## src/rtl/clock_pkg.sv

```systemverilog
// -----------------------------------------------------------------------------
// clock_pkg
//   Shared types and constants for the full-clock time-keeping slice.
//   - state_t   : controller mode encoding (RUN / SET_HR / SET_MIN)
//   - BCD_*     : two-digit BCD limit constants used by the digit chain
//   - bcd_inc() : +1 on a two-digit BCD value (ones wrap 9 -> 0 into tens)
// -----------------------------------------------------------------------------
package clock_pkg;

  typedef enum logic [1:0] {
    RUN     = 2'd0,
    SET_HR  = 2'd1,
    SET_MIN = 2'd2
  } state_t;

  localparam logic [7:0] BCD_00 = 8'h00;
  localparam logic [7:0] BCD_01 = 8'h01;
  localparam logic [7:0] BCD_11 = 8'h11;
  localparam logic [7:0] BCD_12 = 8'h12;
  localparam logic [7:0] BCD_23 = 8'h23;
  localparam logic [7:0] BCD_59 = 8'h59;

  // Wrap-to-minimum is handled by the caller; this only steps the digits.
  function automatic logic [7:0] bcd_inc(input logic [7:0] v);
    if (v[3:0] == 4'd9)
      return {v[7:4] + 4'd1, 4'd0};
    else
      return {v[7:4], v[3:0] + 4'd1};
  endfunction

endpackage

```

## src/rtl/bcd2_counter.sv

```systemverilog
// -----------------------------------------------------------------------------
// bcd2_counter
//   Two-digit BCD counter running MIN_VAL..MAX_VAL, used for sec, min and hr.
//   Ports:
//     clk   in  1  rising-edge clock
//     rst   in  1  synchronous active-high reset, loads RST_VAL
//     inc   in  1  step by one (MAX_VAL wraps to MIN_VAL)
//     clr   in  1  load MIN_VAL, has priority over inc
//     q     out 8  [7:4] tens, [3:0] ones
//     wrap  out 1  combinational carry: inc while at MAX_VAL
// -----------------------------------------------------------------------------
module bcd2_counter #(
  parameter logic [7:0] MIN_VAL = 8'h00,
  parameter logic [7:0] MAX_VAL = 8'h59,
  parameter logic [7:0] RST_VAL = 8'h00
) (
  input  logic       clk,
  input  logic       rst,
  input  logic       inc,
  input  logic       clr,
  output logic [7:0] q,
  output logic       wrap
);
  import clock_pkg::*;

  // Full 8-bit compare against the limit; the carry is combinational so a
  // whole sec->min->hr ripple lands on one clock edge.
  assign wrap = inc & ~clr & (q == MAX_VAL);

  always_ff @(posedge clk) begin
    if (rst)
      q <= RST_VAL;
    else if (clr)
      q <= MIN_VAL;
    else if (inc)
      q <= (q == MAX_VAL) ? MIN_VAL : bcd_inc(q);
  end

endmodule

```

## src/rtl/clock_time_ctrl.sv

```systemverilog
// -----------------------------------------------------------------------------
// clock_time_ctrl
//   Time-keeping and time-set controller: 1 Hz prescaler, BCD sec/min/hr chain,
//   button-driven RUN -> SET_HR -> SET_MIN mode machine and blink strobes.
//   Optional macro HOUR12_EN selects a 12-hour display (12,01..11) with pm.
//   Ports:
//     clk       in  1  board clock
//     rst       in  1  synchronous active-high reset
//     btn_mode  in  1  debounced async level, rising edge = mode step
//     btn_inc   in  1  debounced async level, rising edge = field increment
//     sec_bcd   out 8  seconds 00..59
//     min_bcd   out 8  minutes 00..59
//     hr_bcd    out 8  hours 00..23 (01..12 with HOUR12_EN)
//     set_mode  out 2  0 RUN, 1 SET_HR, 2 SET_MIN
//     blank_hr  out 1  blank hour digits
//     blank_min out 1  blank minute digits
//     tick      out 1  one-cycle 1 Hz pulse
//     pm        out 1  PM indicator (0 without HOUR12_EN)
// -----------------------------------------------------------------------------
module clock_time_ctrl #(
  parameter int TICK_DIV  = 50_000_000,
  parameter int BLINK_DIV = 12_500_000
) (
  input  logic       clk,
  input  logic       rst,
  input  logic       btn_mode,
  input  logic       btn_inc,
  output logic [7:0] sec_bcd,
  output logic [7:0] min_bcd,
  output logic [7:0] hr_bcd,
  output logic [1:0] set_mode,
  output logic       blank_hr,
  output logic       blank_min,
  output logic       tick,
  output logic       pm
);
  import clock_pkg::*;

  localparam int PW = (TICK_DIV > 1) ? $clog2(TICK_DIV) : 1;
  localparam int BW = (BLINK_DIV > 1) ? $clog2(BLINK_DIV) : 1;
  localparam logic [PW-1:0] TICK_LAST  = PW'(TICK_DIV - 1);
  localparam logic [BW-1:0] BLINK_LAST = BW'(BLINK_DIV - 1);

`ifdef HOUR12_EN
  localparam logic [7:0] HR_MIN = BCD_01;
  localparam logic [7:0] HR_MAX = BCD_12;
  localparam logic [7:0] HR_RST = BCD_12;
`else
  localparam logic [7:0] HR_MIN = BCD_00;
  localparam logic [7:0] HR_MAX = BCD_23;
  localparam logic [7:0] HR_RST = BCD_00;
`endif

  logic [2:0]    mode_sync, inc_sync;
  logic          mode_pulse, inc_pulse, inc_ok;
  state_t        state_q, state_d;
  logic          in_run, in_set_hr, in_set_min, set_exit;
  logic [PW-1:0] presc_q;
  logic [BW-1:0] blink_cnt;
  logic          blink_phase;
  logic          sec_wrap, min_wrap, hr_wrap_unused;
  logic          min_inc, hr_inc;

  // Two synchronizer flops plus one history flop per button; bit 0 is s1.
  always_ff @(posedge clk) begin
    if (rst) begin
      mode_sync <= 3'b000;
      inc_sync  <= 3'b000;
    end else begin
      mode_sync <= {mode_sync[1:0], btn_mode};
      inc_sync  <= {inc_sync[1:0], btn_inc};
    end
  end

  assign mode_pulse = mode_sync[1] & ~mode_sync[2];
  assign inc_pulse  = inc_sync[1] & ~inc_sync[2];
  // A mode step in the same cycle swallows the increment.
  assign inc_ok     = inc_pulse & ~mode_pulse;

  always_ff @(posedge clk) begin
    if (rst)
      state_q <= RUN;
    else
      state_q <= state_d;
  end

  // Mode sequencing; the unused encoding falls back to RUN.
  always_comb begin
    state_d = state_q;
    case (state_q)
      RUN:     if (mode_pulse) state_d = SET_HR;
      SET_HR:  if (mode_pulse) state_d = SET_MIN;
      SET_MIN: if (mode_pulse) state_d = RUN;
      default: state_d = RUN;
    endcase
  end

  assign in_run     = (state_q == RUN);
  assign in_set_hr  = (state_q == SET_HR);
  assign in_set_min = (state_q == SET_MIN);
  assign set_exit   = in_set_min & mode_pulse;
  assign set_mode   = state_q;

  // The prescaler is parked at 0 while hours are edited and restarted when
  // leaving SET_MIN, so the first second after a time-set is a full one.
  // It keeps counting in SET_MIN, but ticks only take effect in RUN.
  always_ff @(posedge clk) begin
    if (rst)
      presc_q <= '0;
    else if (in_set_hr || set_exit || presc_q == TICK_LAST)
      presc_q <= '0;
    else
      presc_q <= presc_q + PW'(1);
  end

  assign tick = in_run & (presc_q == TICK_LAST);

  // Carries into hr only come from a full sec+min rollover, never from a
  // minute increment made in SET_MIN.
  assign min_inc = sec_wrap | (in_set_min & inc_ok);
  assign hr_inc  = (sec_wrap & min_wrap) | (in_set_hr & inc_ok);

  bcd2_counter #(.MIN_VAL(BCD_00), .MAX_VAL(BCD_59), .RST_VAL(BCD_00)) u_sec (
    .clk(clk), .rst(rst), .inc(tick), .clr(set_exit), .q(sec_bcd), .wrap(sec_wrap)
  );

  bcd2_counter #(.MIN_VAL(BCD_00), .MAX_VAL(BCD_59), .RST_VAL(BCD_00)) u_min (
    .clk(clk), .rst(rst), .inc(min_inc), .clr(1'b0), .q(min_bcd), .wrap(min_wrap)
  );

  bcd2_counter #(.MIN_VAL(HR_MIN), .MAX_VAL(HR_MAX), .RST_VAL(HR_RST)) u_hr (
    .clk(clk), .rst(rst), .inc(hr_inc), .clr(1'b0), .q(hr_bcd), .wrap(hr_wrap_unused)
  );

`ifdef HOUR12_EN
  logic pm_q;

  // pm flips on the 11 -> 12 step only, whether it comes from a carry or
  // from an edit increment.
  always_ff @(posedge clk) begin
    if (rst)
      pm_q <= 1'b0;
    else if (hr_inc && hr_bcd == BCD_11)
      pm_q <= ~pm_q;
  end

  assign pm = pm_q;
`else
  assign pm = 1'b0;
`endif

  // Free-running blink divider, independent of mode.
  always_ff @(posedge clk) begin
    if (rst) begin
      blink_cnt   <= '0;
      blink_phase <= 1'b0;
    end else if (blink_cnt == BLINK_LAST) begin
      blink_cnt   <= '0;
      blink_phase <= ~blink_phase;
    end else begin
      blink_cnt <= blink_cnt + BW'(1);
    end
  end

  always_ff @(posedge clk) begin
    if (rst) begin
      blank_hr  <= 1'b0;
      blank_min <= 1'b0;
    end else begin
      blank_hr  <= in_set_hr & blink_phase;
      blank_min <= in_set_min & blink_phase;
    end
  end

endmodule

```

## config.mk

```make
export PLATFORM = asap7
export DESIGN_NAME = clock_time_ctrl
export DESIGN_NICKNAME = d
export VERILOG_FILES = /design/src/rtl/clock_pkg.sv /design/src/rtl/bcd2_counter.sv /design/src/rtl/clock_time_ctrl.sv
export SDC_FILE = /design/constraint.sdc
export NUM_CORES = 1
export LEC_CHECK = 0
export BUFFER_PORTS_ARGS = -buffer_cell BUFx3_ASAP7_75t_R
export CORE_UTILIZATION = 55
export CORNER = WC
export DETAILED_ROUTE_END_ITERATION = 10
export PLACE_DENSITY_LB_ADDON = 0.08
export SYNTH_ARGS = -nofsm -noshare
export SYNTH_HDL_FRONTEND = slang
export SYNTH_SLANG_ARGS = --single-unit
```

## constraint.sdc

```tcl
# times in ps, capacitances in fF
create_clock -name clk -period 850 [get_ports clk]
set_input_delay 42.5 -clock clk [delete_from_list [all_inputs] [get_ports clk]]
set_output_delay 42.5 -clock clk [all_outputs]
set_load 2 [all_outputs]
```

==> load_flow_metrics.sql <==
INSERT INTO impl_metrics (metric_group, metric, value, unit) VALUES
('clock_tree', 'cts_max_path_buffers', '2', ''),
('route', 'dr.pass1.iters', '2', ''),
('route', 'drt-wirelength-per-cell', '1.573', 'um'),
('sta', 'skew', '10.26', 'ps'),
('global_routing', 'grt_first_pass_wirelength', '1487', 'um'),
('sta', 'fin_setup_tns', '0', 'ps'),
('min_path', 'worstHoldPathCells', '4', ''),
('route', 'detailedRoute.firstIterationViolations', '84', ''),
('global_routing', 'grt_pass1_vias', '3465', ''),
('clock_tree', 'cts.sinks', '85', ''),
('critical_path', 'critical_path.max_stage_delay', '107', 'ps'),
('pwr', 'power.switching_fraction', '20.77', '%'),
('finish', 'final_common_cell', 'DFFHQNx1', ''),
('clock_tree', 'insertion_delay', '99', 'ps'),
('min_path', 'holdCritPathClass', 'input port to flop', ''),
('critical_path', 'cp_data_arrival_time', '644', 'ps'),
('synth', 'yosysWarnings', '1', ''),
('pwr', 'p_per_area', '2568', 'nW/um2'),
('pwr', 'share_of_total_power_in_combinational_logic', '3.7', '%'),
('finish', 'final_cell_count_no_fill', '553', ''),
('sta', 'finalCritPeriodShare', '66.55', '%'),
('critical_path', 'crit_path_end_kind', 'flop', ''),
('critical_path', 'worst_r2r_path_depth', '6', ''),
('global_routing', 'grt_start_max_net_pins', '26', ''),
('floorplanning', 'std_cell_rows', '37', ''),
('floorplanning', 'die_height', '12.33', 'um'),
('sta', 'setup_repair_after_global_routing_missed_its_margin', 'false', ''),
('clock_tree', 'clk_pin_slew_worst_paths', '61', 'ps'),
('clock_tree', 'cts-htree-levels', '3', ''),
('pwr', 'leakagePower', '0.8609', 'uW'),
('sta', 'maxSlewViolCount', '0', ''),
('finish', 'post_route_cells_drive_above_1_share', '28.60', '%'),
('clock_tree', 'cts_tree', 'done', ''),
('finish', 'areaGrowthSynthToFinish', '9.059', '%'),
('global_routing', 'gr-total-overflow', '0', ''),
('clock_tree', 'cts_resized', '0', ''),
('synth', 'synthesis.instances', '450', ''),
('run', 'drv.max_cap_violation_count', '0', ''),
('finish', 'layout_utilization', '62.50', '%'),
('status', 'outcome', 'complete, no violations', ''),
('clock_tree', 'cts_root_buffer', 'BUFx2', ''),
('placement', 'portBuffers', '32', ''),
('pwr', 'clock_power_share', '38.6', '%'),
('placement', 'place.detailed.instances', '531', ''),
('finish', 'final-seq-area', '24.79', 'um2'),
('synth', 'synth.distinct_cells', '34', ''),
('critical_path', 'cp_slowest_cell', 'OR5x2', ''),
('pwr', 'ir_drop', '877.4', 'uV'),
('critical_path', 'crit_required', '928', 'ps'),
('sta', 'finalHoldViolCount', '0', ''),
('placement', 'place_congestion', '0.4944', ''),
('pwr', 'switchingPower', '34.17', 'uW'),
('route', 'detail-route-antenna-nets', '0', ''),
('clock_tree', 'postCtsSetupRepairBufs', '0', ''),
('clock_tree', 'number_of_cts_inserted_buffers', '9', ''),
('synth', 'ys_seq_area_share', '42.19', '%'),
('finish', 'fillerInstances', '553', ''),
('synth', 'post_synth_instance_area', '58.74', 'um2'),
('floorplanning', 'io_pins', '34', ''),
('global_routing', 'gr-usage-all-layers', '7.239', '%'),
('route', 'drt-vias-per-instance', '6.693', ''),
('floorplanning', 'initial_core_util', '57.31', '%'),
('route', 'wirelength', '870', 'um'),
('pwr', 'seqPwrFrac', '57.7', '%'),
('synth', 'synth_nets', '454', ''),
('floorplanning', 'die_x', '12.33', 'um'),
('clock_tree', 'ctsHoldBuffers', '6', ''),
('pwr', 'post-layout-total-power', '164.5', 'uW'),
('sta', 'time_the_final_worst_path_needs_with_i_o_delays_and_setup', '565.7', 'ps'),
('sta', 'timing.max_slew.rel_slack', '24.19', '%'),
('synth', 'synth.avg_cell_area', '0.1305', 'um2');
-- per-stage QoR --
step                area [um2]  hold slack (ps)  setup WS [ps]
global placement         61.62            76.15          300.9
detailed placement       61.62            72.96          292.0
CTS                      64.06            6.210          282.6
floorplan                58.74            52.13          308.6
global route             64.06            1.514          269.6
finish                   64.06            9.937          284.3
-- state kept, by name (all words and copies together) (netlist names) --
| signal | count |
|---|---|
| u_hr.q | 8 |
| blink_cnt | 24 |
| presc_q | 26 |
| blank_hr | 1 |
| blank_min | 1 |
| set_mode | 2 |
| u_min.q | 8 |
| inc_sync | 3 |
| blink_phase | 1 |
| mode_sync | 3 |
| u_sec.q | 8 |
-- worst max-delay path, delay by kind of cell, from the launching register on --
kind / cells / cell delay (ps)
AND/OR/NAND/NOR: 5 / 381
flip-flops: 1 / 105
XOR/XNOR: 1 / 57
-- routing by layer --
layer,vias to the layer above,track usage [%],wire [um]
M3,131,13.22,401
M5,0,2.570,24
M6,0,0,0
M4,27,1.402,39
M2,1959,18.39,405
M1,1584,-,-
M7,-,0,0
-- synthesized netlist by cell type (all sizes together), types with 7 or more instances --
| cell | count | area, um2 |
|---|---|---|
| AO21 | 10 | 0.8748 |
| XOR2 | 9 | 1.443 |
| OAI21 | 17 | 1.983 |
| OR2 | 13 | 1.137 |
| NAND2 | 35 | 3.062 |
| AND4 | 15 | 1.531 |
| AOI21 | 8 | 0.9331 |
| AND3 | 42 | 3.674 |
| OA211 | 7 | 0.8165 |
| NOR2 | 20 | 1.750 |
| BUF | 25 | 2.085 |
| OR3 | 29 | 2.537 |
| AND2 | 35 | 3.062 |
| INV | 43 | 1.881 |
| XNOR2 | 8 | 1.298 |
| AND5 | 9 | 1.050 |
| DFFHQN | 85 | 24.79 |
| OR4 | 16 | 1.648 |
-- power by group through the flow --
| stage | logic [uW] | clock network (uW) | registers (uW) |
|---|---|---|---|
| floorplan | 5.40 | 0 | 98.8 |
| global placement | 5.78 | 0 | 98.9 |
| detailed placement | 5.78 | 0 | 98.9 |
| CTS | 6.20 | 64.4 | 94.9 |
| global route | 6.44 | 67.3 | 95.1 |
| finish | 6.13 | 63.5 | 94.9 |
-- cell type report --
type	instances	share of cell area, %
inverters	43	2.936
clock buffers	16	3.141
repair buffers	38	5.052
tie cells	1	0.06827
flip-flops and latches	85	38.69
multi-input cells	296	46.75
well taps	74	3.368
-- worst paths after layout --
kind	from	end	slack (ps)
worst min register to register	mode_sync[0]	mode_sync[1]	64
worst max register to register	blink_cnt[3]	blink_cnt[20]	284
worst max-delay path	blink_cnt[3]	blink_cnt[20]	284
worst min-delay path	rst	blank_hr	10
-- kinds of logic (layout without fill, tap and decap cells) --
kind of cell	Yosys count	count (layout)	synth area share, %
compound gates	56	56	10.92
xor+xnor	17	17	4.666
buf+inv	68	97	6.751
flops	85	85	42.19
other cells	1	1	0.07446
simple gates	223	223	35.39
(Power assumes the default switching activity.)
